$ cat config.mk
export PLATFORM = asap7
export DESIGN_NAME = uart_echo_responder
export DESIGN_NICKNAME = d
export VERILOG_FILES = /design/src/rtl/uart_echo_responder.sv
export SDC_FILE = /design/constraint.sdc
export NUM_CORES = 1
export LEC_CHECK = 0
export BUFFER_PORTS_ARGS = -buffer_cell BUFx2_ASAP7_75t_R
export CORE_ASPECT_RATIO = 0.6
export CORE_MARGIN = 0.75
export CORE_UTILIZATION = 50
export CORNER = WC
export CTS_BUF_LIST = BUFx16f_ASAP7_75t_R
export CTS_CLUSTER_SIZE = 8
export DETAILED_ROUTE_END_ITERATION = 8
export GPL_ROUTABILITY_DRIVEN = 1
export GPL_TIMING_DRIVEN = 0
export PLACE_DENSITY_LB_ADDON = 0.05
export SKIP_LAST_GASP = 1
export SYNTH_ARGS = -nofsm -noshare
export SYNTH_HDL_FRONTEND = slang
export SYNTH_SLANG_ARGS = --single-unit
$ cat constraint.sdc
# times in ps, capacitances in fF
create_clock -name clk -period 1630 [get_ports clk]
set_input_delay 326 -clock clk [delete_from_list [all_inputs] [get_ports clk]]
set_output_delay 326 -clock clk [all_outputs]
set_load 3 [all_outputs]
$ cat src/rtl/uart_echo_responder.sv
// Far-end UART echo device: receives even-parity frames on rx_in, buffers good bytes
// in a small FIFO and replays them on tx_out, all timed by a 16x oversampling tick.
`timescale 1ns/1ps

module uart_echo_responder #(
    parameter int DATA_BITS  = 8,
    parameter int OVS        = 16,
    parameter int FIFO_DEPTH = 4
) (
    input  logic                 clk,
    input  logic                 rst,
    input  logic                 tick_16x,
    input  logic                 rx_in,
    input  logic                 echo_en,
    output logic                 tx_out,
    output logic [DATA_BITS-1:0] rx_data,
    output logic                 rx_valid,
    output logic                 parity_err,
    output logic                 stop_err,
    output logic                 overrun,
    output logic                 fifo_full,
    output logic                 tx_busy
);

    localparam int CW = $clog2(OVS);
    localparam int BW = $clog2(DATA_BITS);
    localparam int AW = $clog2(FIFO_DEPTH);

    localparam logic [CW-1:0] CNT_HALF = CW'(OVS / 2 - 1);
    localparam logic [CW-1:0] CNT_LAST = CW'(OVS - 1);
    localparam logic [BW-1:0] BIT_LAST = BW'(DATA_BITS - 1);

    typedef enum logic [2:0] {
        S_IDLE,
        S_START,
        S_DATA,
        S_PARITY,
        S_STOP
    } state_e;

    logic                 rx_meta_q, rx_sync_q;
    state_e               rx_state_q;
    logic [CW-1:0]        rx_cnt_q;
    logic [BW-1:0]        rx_bit_q;
    logic [DATA_BITS-1:0] rx_shift_q;
    logic                 rx_par_q;
    logic [DATA_BITS-1:0] rx_data_q;
    logic                 rx_valid_q, parity_err_q, stop_err_q, overrun_q;

    state_e               tx_state_q;
    logic [CW-1:0]        tx_cnt_q;
    logic [BW-1:0]        tx_bit_q;
    logic [DATA_BITS-1:0] tx_shift_q;
    logic                 tx_par_q;
    logic                 tx_out_q, tx_busy_q;

    logic [AW:0]          wr_ptr_q, rd_ptr_q;
    logic [DATA_BITS-1:0] fifo_mem [FIFO_DEPTH];
    logic                 fifo_empty, fifo_is_full, fifo_push, fifo_pop;
    logic [DATA_BITS-1:0] pop_data;
    logic                 rx_stop_sample, rx_good;

    // NOTE: sequential state always uses non-blocking assignments so every flop sees pre-edge values.
    always_ff @(posedge clk or negedge rst) begin
        if (!rst) begin
            rx_meta_q <= 1'b1;
            rx_sync_q <= 1'b1;
        end else begin
            rx_meta_q <= rx_in;
            rx_sync_q <= rx_meta_q;
        end
    end

    assign fifo_empty   = (wr_ptr_q == rd_ptr_q);
    assign fifo_is_full = (wr_ptr_q[AW] != rd_ptr_q[AW]) &&
                          (wr_ptr_q[AW-1:0] == rd_ptr_q[AW-1:0]);
    assign pop_data     = fifo_mem[rd_ptr_q[AW-1:0]];

    assign rx_stop_sample = tick_16x && (rx_state_q == S_STOP) && (rx_cnt_q == CNT_LAST);
    assign rx_good        = !(^{rx_shift_q, rx_par_q}) && rx_sync_q;
    assign fifo_pop       = tick_16x && (tx_state_q == S_IDLE) && echo_en && !fifo_empty;
    // A pop in the same clk frees the slot, so a full FIFO can still accept the byte.
    assign fifo_push      = rx_stop_sample && rx_good && (!fifo_is_full || fifo_pop);

    always_ff @(posedge clk or negedge rst) begin
        if (!rst) begin
            rx_state_q   <= S_IDLE;
            rx_cnt_q     <= '0;
            rx_bit_q     <= '0;
            rx_shift_q   <= '0;
            rx_par_q     <= 1'b0;
            rx_data_q    <= '0;
            rx_valid_q   <= 1'b0;
            parity_err_q <= 1'b0;
            stop_err_q   <= 1'b0;
            overrun_q    <= 1'b0;
        end else begin
            rx_valid_q   <= 1'b0;
            parity_err_q <= 1'b0;
            stop_err_q   <= 1'b0;
            overrun_q    <= 1'b0;
            if (tick_16x) begin
                case (rx_state_q)
                    S_IDLE: begin
                        if (!rx_sync_q) begin
                            rx_state_q <= S_START;
                            rx_cnt_q   <= '0;
                        end
                    end
                    S_START: begin
                        if (rx_cnt_q == CNT_HALF) begin
                            rx_cnt_q   <= '0;
                            rx_bit_q   <= '0;
                            rx_state_q <= rx_sync_q ? S_IDLE : S_DATA;
                        end else begin
                            rx_cnt_q <= rx_cnt_q + 1'b1;
                        end
                    end
                    S_DATA: begin
                        if (rx_cnt_q == CNT_LAST) begin
                            rx_cnt_q   <= '0;
                            rx_shift_q <= {rx_sync_q, rx_shift_q[DATA_BITS-1:1]};
                            rx_bit_q   <= rx_bit_q + 1'b1;
                            if (rx_bit_q == BIT_LAST) rx_state_q <= S_PARITY;
                        end else begin
                            rx_cnt_q <= rx_cnt_q + 1'b1;
                        end
                    end
                    S_PARITY: begin
                        if (rx_cnt_q == CNT_LAST) begin
                            rx_cnt_q   <= '0;
                            rx_par_q   <= rx_sync_q;
                            rx_state_q <= S_STOP;
                        end else begin
                            rx_cnt_q <= rx_cnt_q + 1'b1;
                        end
                    end
                    S_STOP: begin
                        if (rx_cnt_q == CNT_LAST) begin
                            rx_cnt_q     <= '0;
                            rx_state_q   <= S_IDLE;
                            parity_err_q <= ^{rx_shift_q, rx_par_q};
                            stop_err_q   <= !rx_sync_q;
                            if (rx_good) begin
                                rx_data_q  <= rx_shift_q;
                                rx_valid_q <= 1'b1;
                                overrun_q  <= !fifo_push;
                            end
                        end else begin
                            rx_cnt_q <= rx_cnt_q + 1'b1;
                        end
                    end
                    default: rx_state_q <= S_IDLE;
                endcase
            end
        end
    end

    // NOTE: the storage array has no reset; emptiness is defined by the pointers alone.
    always_ff @(posedge clk) begin
        if (fifo_push) fifo_mem[wr_ptr_q[AW-1:0]] <= rx_shift_q;
    end

    always_ff @(posedge clk or negedge rst) begin
        if (!rst) begin
            wr_ptr_q <= '0;
            rd_ptr_q <= '0;
        end else begin
            if (fifo_push) wr_ptr_q <= wr_ptr_q + 1'b1;
            if (fifo_pop)  rd_ptr_q <= rd_ptr_q + 1'b1;
        end
    end

    always_ff @(posedge clk or negedge rst) begin
        if (!rst) begin
            tx_state_q <= S_IDLE;
            tx_cnt_q   <= '0;
            tx_bit_q   <= '0;
            tx_shift_q <= '0;
            tx_par_q   <= 1'b0;
            tx_out_q   <= 1'b1;
            tx_busy_q  <= 1'b0;
        end else if (tick_16x) begin
            case (tx_state_q)
                S_IDLE: begin
                    if (fifo_pop) begin
                        tx_shift_q <= pop_data;
                        tx_par_q   <= ^pop_data;
                        tx_out_q   <= 1'b0;
                        tx_busy_q  <= 1'b1;
                        tx_cnt_q   <= '0;
                        tx_bit_q   <= '0;
                        tx_state_q <= S_START;
                    end
                end
                S_START: begin
                    if (tx_cnt_q == CNT_LAST) begin
                        tx_cnt_q   <= '0;
                        tx_out_q   <= tx_shift_q[0];
                        tx_state_q <= S_DATA;
                    end else begin
                        tx_cnt_q <= tx_cnt_q + 1'b1;
                    end
                end
                S_DATA: begin
                    if (tx_cnt_q == CNT_LAST) begin
                        tx_cnt_q <= '0;
                        tx_bit_q <= tx_bit_q + 1'b1;
                        if (tx_bit_q == BIT_LAST) begin
                            tx_out_q   <= tx_par_q;
                            tx_state_q <= S_PARITY;
                        end else begin
                            tx_shift_q <= tx_shift_q >> 1;
                            tx_out_q   <= tx_shift_q[1];
                        end
                    end else begin
                        tx_cnt_q <= tx_cnt_q + 1'b1;
                    end
                end
                S_PARITY: begin
                    if (tx_cnt_q == CNT_LAST) begin
                        tx_cnt_q   <= '0;
                        tx_out_q   <= 1'b1;
                        tx_state_q <= S_STOP;
                    end else begin
                        tx_cnt_q <= tx_cnt_q + 1'b1;
                    end
                end
                S_STOP: begin
                    if (tx_cnt_q == CNT_LAST) begin
                        tx_cnt_q   <= '0;
                        tx_busy_q  <= 1'b0;
                        tx_state_q <= S_IDLE;
                    end else begin
                        tx_cnt_q <= tx_cnt_q + 1'b1;
                    end
                end
                default: tx_state_q <= S_IDLE;
            endcase
        end
    end

    assign tx_out     = tx_out_q;
    assign tx_busy    = tx_busy_q;
    assign rx_data    = rx_data_q;
    assign rx_valid   = rx_valid_q;
    assign parity_err = parity_err_q;
    assign stop_err   = stop_err_q;
    assign overrun    = overrun_q;
    assign fifo_full  = fifo_is_full;

endmodule

==> flow_metrics.env, run 1 <==
export IMPL_yosysSeqAreaShare_pct=45.4
export IMPL_yosysTopAreaCell="DFFASRHQNx1"
export IMPL_ioPinCount=20
export IMPL_port_buffers=19
export IMPL_yosys_top_cells_count="INVx1 (72), NAND2x1 (64), DFFASRHQNx1 (60), OA21x2 (57), AO21x1 (37)"
export IMPL_multi_input_comb_area_sq_um=32.5
export IMPL_endpoint_kind="output port"
export IMPL_period_needed_ps=692
export IMPL_die_height_um=10.7
export IMPL_fin_skew_ps=7.03
export IMPL_synth_top_cell_area_share_pct=32.2
export IMPL_critPathMaxFanout=8
export IMPL_area_growth_synth_to_final_pct=14.0
export IMPL_drive_above_1_share_pct=29.7
export IMPL_timing_critical_path_required_ps=1304
export IMPL_cts_setup_buffers=0
export IMPL_finalWeightedCongestion=0.539
export IMPL_critical_path_class="reg -> out"
export IMPL_drc=0
export IMPL_vias_per_cell=6.83
export IMPL_hold_path_depth=1
export IMPL_m3RoutedLength_um=553
export IMPL_worst_path_max_delay_cell="DFFASRHQNx1"
export IMPL_m4WireLength_um=85
export IMPL_synth_distinct_cells=29
export IMPL_route_antenna_remaining_nets=0
export IMPL_cpMostUsedCell="BUFx2"
export IMPL_final_max_slew_violation_count=0
export IMPL_startpoint_type="flip-flop"
export IMPL_globalRoute_totalOverflow=0
export IMPL_dpl_cell_count=662
export IMPL_clock_fmax_mhz=1450
export IMPL_worst_r2r_path_depth=9
export IMPL_gr_util_all_layers_pct=8.65
export IMPL_core_sq_um=137
export IMPL_yosysWarnings=1
export IMPL_seqCellArea_sq_um=32.1
export IMPL_finalSetupViolations=0
export IMPL_routed_top_layer="M5"
export IMPL_std_cell_rows=33
export IMPL_timing_final_hold_violations=0
export IMPL_cts_sinks=92
export IMPL_hp_class="reg -> reg"
export IMPL_measured_slew_at_the_worst_slew_check_pin_ps=107
export IMPL_fill_cells=719
export IMPL_initialDrtViolationCount=96
export IMPL_mappedNetlistArea_sq_um=70.7
export IMPL_cellPowerDensity_nw_per_um2=3090
export IMPL_cts_buffers=9
export IMPL_synth_flop_cell="DFFASRHQNx1"
export IMPL_clk_root_buffer_cell="BUFx16f"
export IMPL_tritoncts="done"
export IMPL_power_leakage_nw=900
export IMPL_hpwl_um=899
export IMPL_vias=4632
export IMPL_outcome="completed"
export IMPL_timing_slew_headroom_pct=66.6
export IMPL_fin_tns_setup_ps=0
export IMPL_final_routed_wirelength_across_all_metal_layers_um=1230
export IMPL_clk_insertion_delay_late_ps=68
export IMPL_largest_voltage_drop_on_the_vdd_net_uv=1290
export IMPL_start_util_pct=51.7
export IMPL_finalCritPeriodShare_pct=42.5
export IMPL_worstPathCellList="BUFx2 -> XOR2x2 -> NOR2x1 -> NAND2x1 -> INVx1 -> BUFx2"
export IMPL_post_drt_wl_per_cell_um=1.81
export IMPL_clk_pin_slew_worst_paths_ps=18
export IMPL_ys_seq_elements=92
export IMPL_grt_max_degree=31
export IMPL_ctsHtreeMaxLevel=3
export IMPL_syn_instance_count=516
export IMPL_post_synthesis_area_per_instance_sq_um=0.137
export IMPL_cts_hold_buffers_added=0
export IMPL_synth_area_top_cells="DFFASRHQNx1 (32%), DFFHQNx1 (13%), OA21x2 (8.2%), NAND2x1 (7.9%), AO21x1 (4.6%)"
export IMPL_cts_root_to_sink_buffers=2
export IMPL_postLayoutCoreUtil_pct=59.0
export IMPL_maxCapViolations=0
export IMPL_die_width_um=16.9
export IMPL_num_nets_final=612
export IMPL_cp_data_arrival_time_ps=366
export IMPL_async_s_r_ff_share_synth_pct=65.2
export IMPL_grt_pass1_vias=4245
export IMPL_cts_resized_gates=0
export IMPL_crit_path_max_incr_delay_ps=83
export IMPL_final_cells=678
export IMPL_grt_setup_unrepaired="no"
export IMPL_yosysMostFrequentCell="INVx1"
export IMPL_first_pass_iters=3
export IMPL_antennaDiodeCount=0
export IMPL_die_area_sq_um=181
export IMPL_finalPower_mw=0.249
export IMPL_wirelength_m2_um=570
export IMPL_grt_first_pass_wirelength_um=2010
## worst paths after layout
| kind | from | to | slack (ps) |
|---|---|---|---|
| setup / recovery | rd_ptr_q[1] | fifo_full | 938 |
| hold / removal | rx_meta_q | rx_sync_q | 69 |
| setup reg to reg | rx_cnt_q[0] | fifo_mem[0][6] | 1030 |
| hold reg to reg | rx_meta_q | rx_sync_q | 69 |
| max in group asynchronous | rst | tx_out | 1208 |
| min in group asynchronous | rst | rx_shift_q[3] | 258 |
## logic make-up after synthesis
kind of cell / synth area share, %
compound gates: 20.9
xor+xnor: 5.22
buf+inv: 8.68
flops: 45.4
other cells: 0.0619
simple gates: 19.8
## state kept, by name, indices dropped and copies added (netlist names), 4 cells and up
signal,count
rx_shift_q,8
tx_cnt_q,4
fifo_mem,32
rx_cnt_q,4
tx_shift_q,8
rx_data,8
## through the flow
step	area [sq um]	hold slack (ps)	setup WS (ps)
final	80.6	68.8	938
after global placement	76.6	68.1	888
after floorplan	73.3	67.2	945
after detailed placement	77.2	69.5	888
after CTS	80.6	69.6	933
after global routing	80.6	70.7	926
## critical path: cells and delay by family (launching register included)
kind	cells	cell delay [ps]
xor gates and xnor gates	1	65
DFF	1	83
buffers and inverters	3	105
and+or+nand+nor	2	46
## report_power, final
group | internal [mW] | switching, mW
sequential | 0.0665 | 0.0102
clock | 0.0310 | 0.0211
combinational | 0.0603 | 0.0591
total | 0.158 | 0.0904
## cell type report
class	instances	share of cell area (%)
Timing Repair Buffer	21	2.42
Clock inverter	7	0.651
Tie cell	60	3.26
Sequential cell	92	39.8
Clock buffer	9	3.58
Buffer	33	3.71
Inverter	72	3.91
Multi-Input combinational cell	318	40.3
Tap cell	66	2.39
## placed cells by master (no fill, tap or decap), types with 10 or more instances in the layout
master,netlist,layout
OA211x2,12,12
AND3x1,17,17
XNOR2x2,17,17
BUFx2,25,43
OAI21x1,10,10
NOR2x1,20,20
TIEHIx1,1,60
OR3x1,18,18
INVx1,72,73
BUFx16f,0,10
AND2x2,12,12
OA21x2,57,57
AO21x1,37,37
DFFASRHQNx1,60,60
NAND2x1,64,64
DFFHQNx1,32,32
## per-layer routing
layer	vias up	track usage [%]
M3	199	15.9
M2	2590	22.3
M5	0	1.87
M4	25	2.30
M1	1818	-
M6	0	0
M7	-	0
Power figures use the tool's default switching activity.
==> inputs of run 2 (changes only) <==
--- a/config.mk
+++ b/config.mk
@@ -5,6 +5,7 @@
 export SDC_FILE = /design/constraint.sdc
 export NUM_CORES = 1
 export LEC_CHECK = 0
+export ABC_AREA = 1
 export BUFFER_PORTS_ARGS = -buffer_cell BUFx2_ASAP7_75t_R
 export CORE_ASPECT_RATIO = 0.6
 export CORE_MARGIN = 0.75
==> constraint.sdc (replaced) <==
# times in ps, capacitances in fF
create_clock -name clk -period 620 [get_ports clk]
set_input_delay 124 -clock clk [delete_from_list [all_inputs] [get_ports clk]]
set_output_delay 124 -clock clk [all_outputs]
set_load 3 [all_outputs]
==> run 2 against run 1 <==
Sequential share of layout area shrank 3.5 points. Sequential power grew 120%. Via count grew 7.9%. Final cell count grew 11%. Clock-buffer cell count is the same. First-iteration DRC count shrank 4.2%. Global-route usage grew 0.47 points. Critical path depth grew 3. Clock skew shrank 0.80 ps. Synthesized cell count grew 14%. Utilization shrank 0.99 points. Largest power group unchanged.
==> flow_metrics.env, run 2 <==
export IMPL_outcome="completed"
export IMPL_internal_portion_of_total_power_mw=0.355
export IMPL_die_height_um=11.2
export IMPL_endpoint_kind="flip-flop"
export IMPL_power_switching_share_pct=37.6
export IMPL_seqPwrFrac_pct=29.4
export IMPL_measured_slew_at_the_worst_slew_check_pin_ps=156
export IMPL_power_leakage_nw=931
export IMPL_power_frac_comb_pct=46.4
export IMPL_core_sq_um=153
export IMPL_yosysTopAreaCell="DFFASRHQNx1"
export IMPL_final_routed_wirelength_across_all_metal_layers_um=1370
export IMPL_start_util_pct=51.4
export IMPL_r2r_start="rx_shift_q[4]"
export IMPL_cts_setup_buffers=0
export IMPL_wirelength_m2_um=651
export IMPL_timing_slew_headroom_pct=51.3
export IMPL_tritoncts="done"
export IMPL_hpwl_um=1050
export IMPL_async_s_r_ff_share_synth_pct=65.2
export IMPL_grt_max_degree=30
export IMPL_timing_final_hold_violations=0
export IMPL_postLayoutSetupSlackWorst_ps=27.4
export IMPL_final_max_slew_violation_count=0
export IMPL_worst_r2r_path_depth=9
export IMPL_grt_first_pass_wirelength_um=2290
export IMPL_synth_flop_cell="DFFASRHQNx1"
export IMPL_mostFrequentLayoutCell="INVx1"
export IMPL_num_nets_final=682
export IMPL_drive_above_1_share_pct=17.3
export IMPL_startpoint_type="flip-flop"
export IMPL_die_width_um=17.7
export IMPL_std_cell_rows=35
export IMPL_timing_critical_path_required_ps=677
export IMPL_fin_tns_setup_ps=0
export IMPL_yosysWarnings=1
export IMPL_grt_setup_unrepaired="no"
export IMPL_routed_top_layer="M5"
export IMPL_cts_hold_buffers_added=0
export IMPL_route_antenna_remaining_nets=0
export IMPL_post_synthesis_area_per_instance_sq_um=0.134
export IMPL_cellPowerDensity_nw_per_um2=6450
export IMPL_yosysSeqAreaShare_pct=40.9
export IMPL_clock_fmax_mhz=1690
export IMPL_switchingPower_mw=0.215
export IMPL_finalSetupViolations=0
export IMPL_ioPinCount=20
export IMPL_finalCritPeriodShare_pct=95.6
export IMPL_critPathMaxFanout=10
export IMPL_area_growth_synth_to_final_pct=12.8
export IMPL_clk_root_buffer_cell="BUFx16f"
export IMPL_largest_reg_flops=32
export IMPL_dpl_cell_count=736
export IMPL_r2r_end="fifo_mem[0][5]"
export IMPL_final_cells=751
export IMPL_cts_resized_gates=0
export IMPL_critical_path_class="reg -> reg"
export IMPL_first_pass_iters=4
export IMPL_synth_top_cell_area_share_pct=29.0
export IMPL_port_buffers=19
export IMPL_initialDrtViolationCount=92
export IMPL_clk_pin_slew_worst_paths_ps=18
export IMPL_post_drt_wl_per_cell_um=1.82
export IMPL_m3RoutedLength_um=607
export IMPL_hp_class="in -> async"
export IMPL_grt_pass1_vias=4654
export IMPL_vias=5000
export IMPL_cts_sinks=92
export IMPL_die_area_sq_um=198
export IMPL_finalWeightedCongestion=0.537
export IMPL_largest_voltage_drop_on_the_vdd_net_uv=2990
export IMPL_fin_skew_ps=6.23
export IMPL_yosysMostFrequentCell="INVx1"
export IMPL_cts_root_to_sink_buffers=2
export IMPL_fin_hold_ws_ps=54.2
export IMPL_place_worst_setup_slack_ps=33.9
export IMPL_clkPwrFrac_pct=24.2
export IMPL_vias_per_cell=6.66
export IMPL_clk_insertion_delay_late_ps=68
export IMPL_cp_data_arrival_time_ps=649
export IMPL_worst_r2r_setup_slack_ps=27
export IMPL_gr_util_all_layers_pct=9.12
export IMPL_syn_instance_count=586
export IMPL_ys_seq_elements=92
export IMPL_ctsHtreeMaxLevel=3
export IMPL_layout_cells_most_common_list="INVx1 (109), NOR2x1 (61), DFFASRHQNx1 (60), TIEHIx1 (60), OAI21x1 (55)"
export IMPL_maxCapViolations=0
export IMPL_drc=0
export IMPL_m4WireLength_um=92
export IMPL_synth_distinct_cells=31
export IMPL_antennaDiodeCount=0
export IMPL_period_needed_ps=593
export IMPL_cts_buffers=9
export IMPL_globalRoute_totalOverflow=0
export IMPL_mappedNetlistArea_sq_um=78.4
export IMPL_postLayoutCoreUtil_pct=58.0
export IMPL_yosys_top_cells_count="INVx1 (108), NOR2x1 (61), DFFASRHQNx1 (60), OAI21x1 (55), NAND2x1 (54)"
export IMPL_synth_area_top_cells="DFFASRHQNx1 (29%), DFFHQNx1 (12%), OAI21x1 (8.2%), NOR2x1 (6.8%), NAND3x1 (6.1%)"
[run 2: changes by cell type after synthesis, sizes merged, moves of 12 or more]
cell / previous run / this run
XNOR2: 17 / 4
OAI21: 10 / 55
INV: 72 / 108
OA21: 57 / 11
NOR2: 20 / 63
OR3: 18 / 6
XOR2: 6 / 19
NAND3: 1 / 30
[run 2: through the flow]
step           total power [mW]  instance area, sq um
6_report                  0.571                  88.5
5_1_grt                   0.594                  88.5
4_1_cts                   0.575                  88.5
3_5_place_dp              0.436                  85.1
3_3_place_gp              0.432                  84.4
2_1_floorplan             0.404                  81.0
[run 2: power by group through the flow]
stage | combinational (mW) | sequential, mW | clock, mW
after global placement | 0.262 | 0.170 | 0
after CTS | 0.266 | 0.168 | 0.140
final | 0.265 | 0.168 | 0.138
after global routing | 0.281 | 0.169 | 0.144
after floorplan | 0.235 | 0.168 | 0
after detailed placement | 0.265 | 0.171 | 0
[run 2: worst max-delay path, cell delays in order, from the launching register on]
cell         delay, ps
DFFASRHQNx1        119
XOR2x2              73
XOR2x2              52
NAND2x2             27
AOI21x1             27
OAI21x1             82
NOR2x2              96
BUFx12f             55
NAND3x1             26
NAND2x1             19
[run 2: area by class of cell]
class | count | area, sq um
inverters | 108 | 4.72
plain buffers | 23 | 2.32
repair buffers | 21 | 2.04
fillers | 824 | 64.1
well taps | 70 | 2.04
multi-input cells | 362 | 39.3
flip-flops and latches | 92 | 32.1
clock inverters | 6 | 0.496
clock buffers | 9 | 2.89
tie cells | 60 | 2.62
[run 2: worst max path at each step]
| stage | slack [ps] | end | cells past startpoint | from |
|---|---|---|---|---|
| floorplan | 83 | wr_ptr_q[2] | 8 | rx_shift_q[6] |
| global placement | 37 | wr_ptr_q[2] | 8 | rx_shift_q[4] |
| detailed placement | 34 | wr_ptr_q[2] | 8 | rx_shift_q[4] |
| CTS | 27 | fifo_mem[0][5] | 9 | rx_shift_q[4] |
| global route | 3 | fifo_mem[0][5] | 9 | rx_shift_q[6] |
| finish | 27 | fifo_mem[0][5] | 9 | rx_shift_q[4] |
[run 2: cells by family (layout without fill, tap and decap cells)]
| group | Yosys count | count (layout) | synth area share, % |
|---|---|---|---|
| and+or+nand+nor | 192 | 192 | 24.8 |
| AOI/OAI and AO/OA | 147 | 147 | 20.5 |
| buffers and inverters | 131 | 167 | 8.98 |
| DFF | 92 | 92 | 40.9 |
| xor gates and xnor gates | 23 | 23 | 4.74 |
| other | 1 | 60 | 0.0558 |
[run 2: metal layers]
metal / vias up / global-route usage (%)
M5: 0 / 1.60
M3: 208 / 16.2
M4: 26 / 2.06
M1: 1973 / -
M6: 0 / 0
M2: 2793 / 24.9
M7: - / 0
==> inputs of run 3 (changes only) <==
--- a/config.mk
+++ b/config.mk
@@ -17,6 +17,7 @@
 export GPL_ROUTABILITY_DRIVEN = 1
 export GPL_TIMING_DRIVEN = 0
 export PLACE_DENSITY_LB_ADDON = 0.05
+export RECOVER_POWER = 25
 export SKIP_LAST_GASP = 1
 export SYNTH_ARGS = -nofsm -noshare
 export SYNTH_HDL_FRONTEND = slang
==> run 3 against run 2 <==
Via count fell by 0.34%. Sequential cell count did not move. First-iteration DRC count rose by 2.2%. Non-clock buffer count did not move. Hold slack improved by 3.7 ps. Clock power barely moved. Design area fell by 0.58%. Global-route usage did not move. Sequential share of layout area rose by 0.21 points. Critical path type unchanged.
==> flow_metrics.env, run 3 (same netlist as run 2, synthesis figures left out) <==
export IMPL_fin_tns_setup_ps=0
export IMPL_cts_setup_buffers=0
export IMPL_switchingPower_mw=0.214
export IMPL_cts_root_to_sink_buffers=2
export IMPL_worst_path_max_delay_cell="DFFASRHQNx1"
export IMPL_tritoncts="done"
export IMPL_antennaDiodeCount=0
export IMPL_route_antenna_remaining_nets=0
export IMPL_finalCritPeriodShare_pct=95.5
export IMPL_largest_voltage_drop_on_the_vdd_net_uv=2990
export IMPL_cts_sinks=92
export IMPL_power_frac_comb_pct=46.3
export IMPL_clkPwrFrac_pct=24.2
export IMPL_cellPowerDensity_nw_per_um2=6480
export IMPL_maxCapViolations=0
export IMPL_drc=0
export IMPL_finalSetupViolations=0
export IMPL_final_max_slew_violation_count=0
export IMPL_worstPathCellList="XOR2x2 -> XOR2x2 -> NAND2x2 -> AOI21x1 -> OAI21x1 -> NOR2x2 -> BUFx12f -> NAND3x1 -> NAND2x1"
export IMPL_num_nets_final=682
export IMPL_grt_max_degree=30
export IMPL_layout_cells_most_common_list="INVx1 (109), NOR2x1 (61), DFFASRHQNx1 (60), TIEHIx1 (60), OAI21x1 (55)"
export IMPL_die_width_um=17.7
export IMPL_critPathMaxFanout=10
export IMPL_core_sq_um=153
export IMPL_first_pass_iters=4
export IMPL_critical_path_class="reg -> reg"
export IMPL_finalWeightedCongestion=0.537
export IMPL_clk_insertion_delay_late_ps=67
export IMPL_dpl_cell_count=736
export IMPL_grt_pass1_vias=4654
export IMPL_period_needed_ps=592
export IMPL_timing_final_hold_violations=0
export IMPL_postLayoutCellArea_sq_um=88.0
export IMPL_vias=4983
export IMPL_initialDrtViolationCount=94
export IMPL_postLayoutCoreUtil_pct=57.6
export IMPL_start_util_pct=51.4
export IMPL_worst_r2r_setup_slack_ps=28
export IMPL_cpMostUsedCell="XOR2x2"
export IMPL_area_growth_synth_to_final_pct=12.2
export IMPL_endpoint_kind="flip-flop"
export IMPL_drive_above_1_share_pct=17.3
export IMPL_fin_skew_ps=6.16
export IMPL_ctsHtreeMaxLevel=3
export IMPL_cts_buffers=9
export IMPL_cp_data_arrival_time_ps=649
export IMPL_globalRoute_totalOverflow=0
export IMPL_grt_first_pass_wirelength_um=2290
export IMPL_die_height_um=11.2
export IMPL_power_switching_share_pct=37.6
export IMPL_crit_path_max_incr_delay_ps=118
export IMPL_largest_reg_flops=32
export IMPL_cts_resized_gates=0
export IMPL_ioPinCount=20
export IMPL_final_cells=751
export IMPL_timing_critical_path_from="rx_shift_q[4]"
export IMPL_power_leakage_nw=918
export IMPL_hpwl_um=1050
export IMPL_timing_critical_path_required_ps=676
export IMPL_port_buffers=19
export IMPL_vias_per_cell=6.64
export IMPL_outcome="completed"
export IMPL_critical_path_n_buffers_inverters=1
export IMPL_internal_portion_of_total_power_mw=0.354
export IMPL_dpl_cell_area_sq_um=85.1
export IMPL_post_drt_wl_per_cell_um=1.83
export IMPL_timing_slew_headroom_pct=34.1
export IMPL_clock_fmax_mhz=1690
export IMPL_seqPwrFrac_pct=29.5
export IMPL_cts_hold_buffers_added=0
export IMPL_gr_util_all_layers_pct=9.12
export IMPL_mostFrequentLayoutCell="INVx1"
export IMPL_clk_root_buffer_cell="BUFx16f"
export IMPL_std_cell_rows=35
export IMPL_hp_class="in -> async"
export IMPL_die_area_sq_um=198
export IMPL_startpoint_type="flip-flop"
export IMPL_grt_setup_unrepaired="no"
export IMPL_critPathTopFamily="simple AND/OR/NAND/NOR gates"
export IMPL_measured_slew_at_the_worst_slew_check_pin_ps=211
export IMPL_worst_path_stages=9
export IMPL_r2r_start="rx_shift_q[4]"
export IMPL_worst_r2r_path_depth=9
export IMPL_final_routed_wirelength_across_all_metal_layers_um=1370
export IMPL_clk_pin_slew_worst_paths_ps=18
-- run 3: cell count changes in the layout (fill, tap and decap cells not counted) --
cell and change:
BUFx2 +3, BUFx16f -2, BUFx3 -1
-- run 3: cell type report --
class                           instances  area (sq um)
Buffer                                 23          2.32
Multi-Input combinational cell        362          39.3
Clock inverter                          6         0.496
Tie cell                               60          2.62
Tap cell                               70          2.04
Fill cell                             823          64.6
Inverter                              108          4.72
Timing Repair Buffer                   21          1.53
Clock buffer                            9          2.89
Sequential cell                        92          32.1
-- run 3: power by group through the flow --
stage	sequential, mW	combinational [mW]	clock [mW]
2_1_floorplan	0.168	0.235	0
3_3_place_gp	0.170	0.262	0
3_5_place_dp	0.171	0.265	0
4_1_cts	0.168	0.266	0.140
5_1_grt	0.169	0.280	0.144
6_report	0.168	0.264	0.138
-- run 3: worst paths after layout --
kind,end
setup reg to reg,fifo_mem[0][5]
hold / removal,tx_bit_q[0]
min in group clk,rx_meta_q
setup / recovery,fifo_mem[0][5]
max in group asynchronous,rx_meta_q
hold reg to reg,rx_sync_q
-- run 3: metrics by stage --
stage	hold WS, ps	power (mW)	setup slack (ps)
finish	57.9	0.570	27.9
global route	56.2	0.593	3.34
CTS	53.6	0.575	27.1
detailed placement	69.0	0.436	33.9
global placement	67.4	0.432	37.4
floorplan	67.2	0.404	82.5
-- run 3: routing by layer --
metal / routed length, um / track usage (%)
M2: 650 / 24.9
M3: 617 / 16.2
M4: 89 / 2.06
M5: 16 / 1.60
M6: 0 / 0
M7: 0 / 0
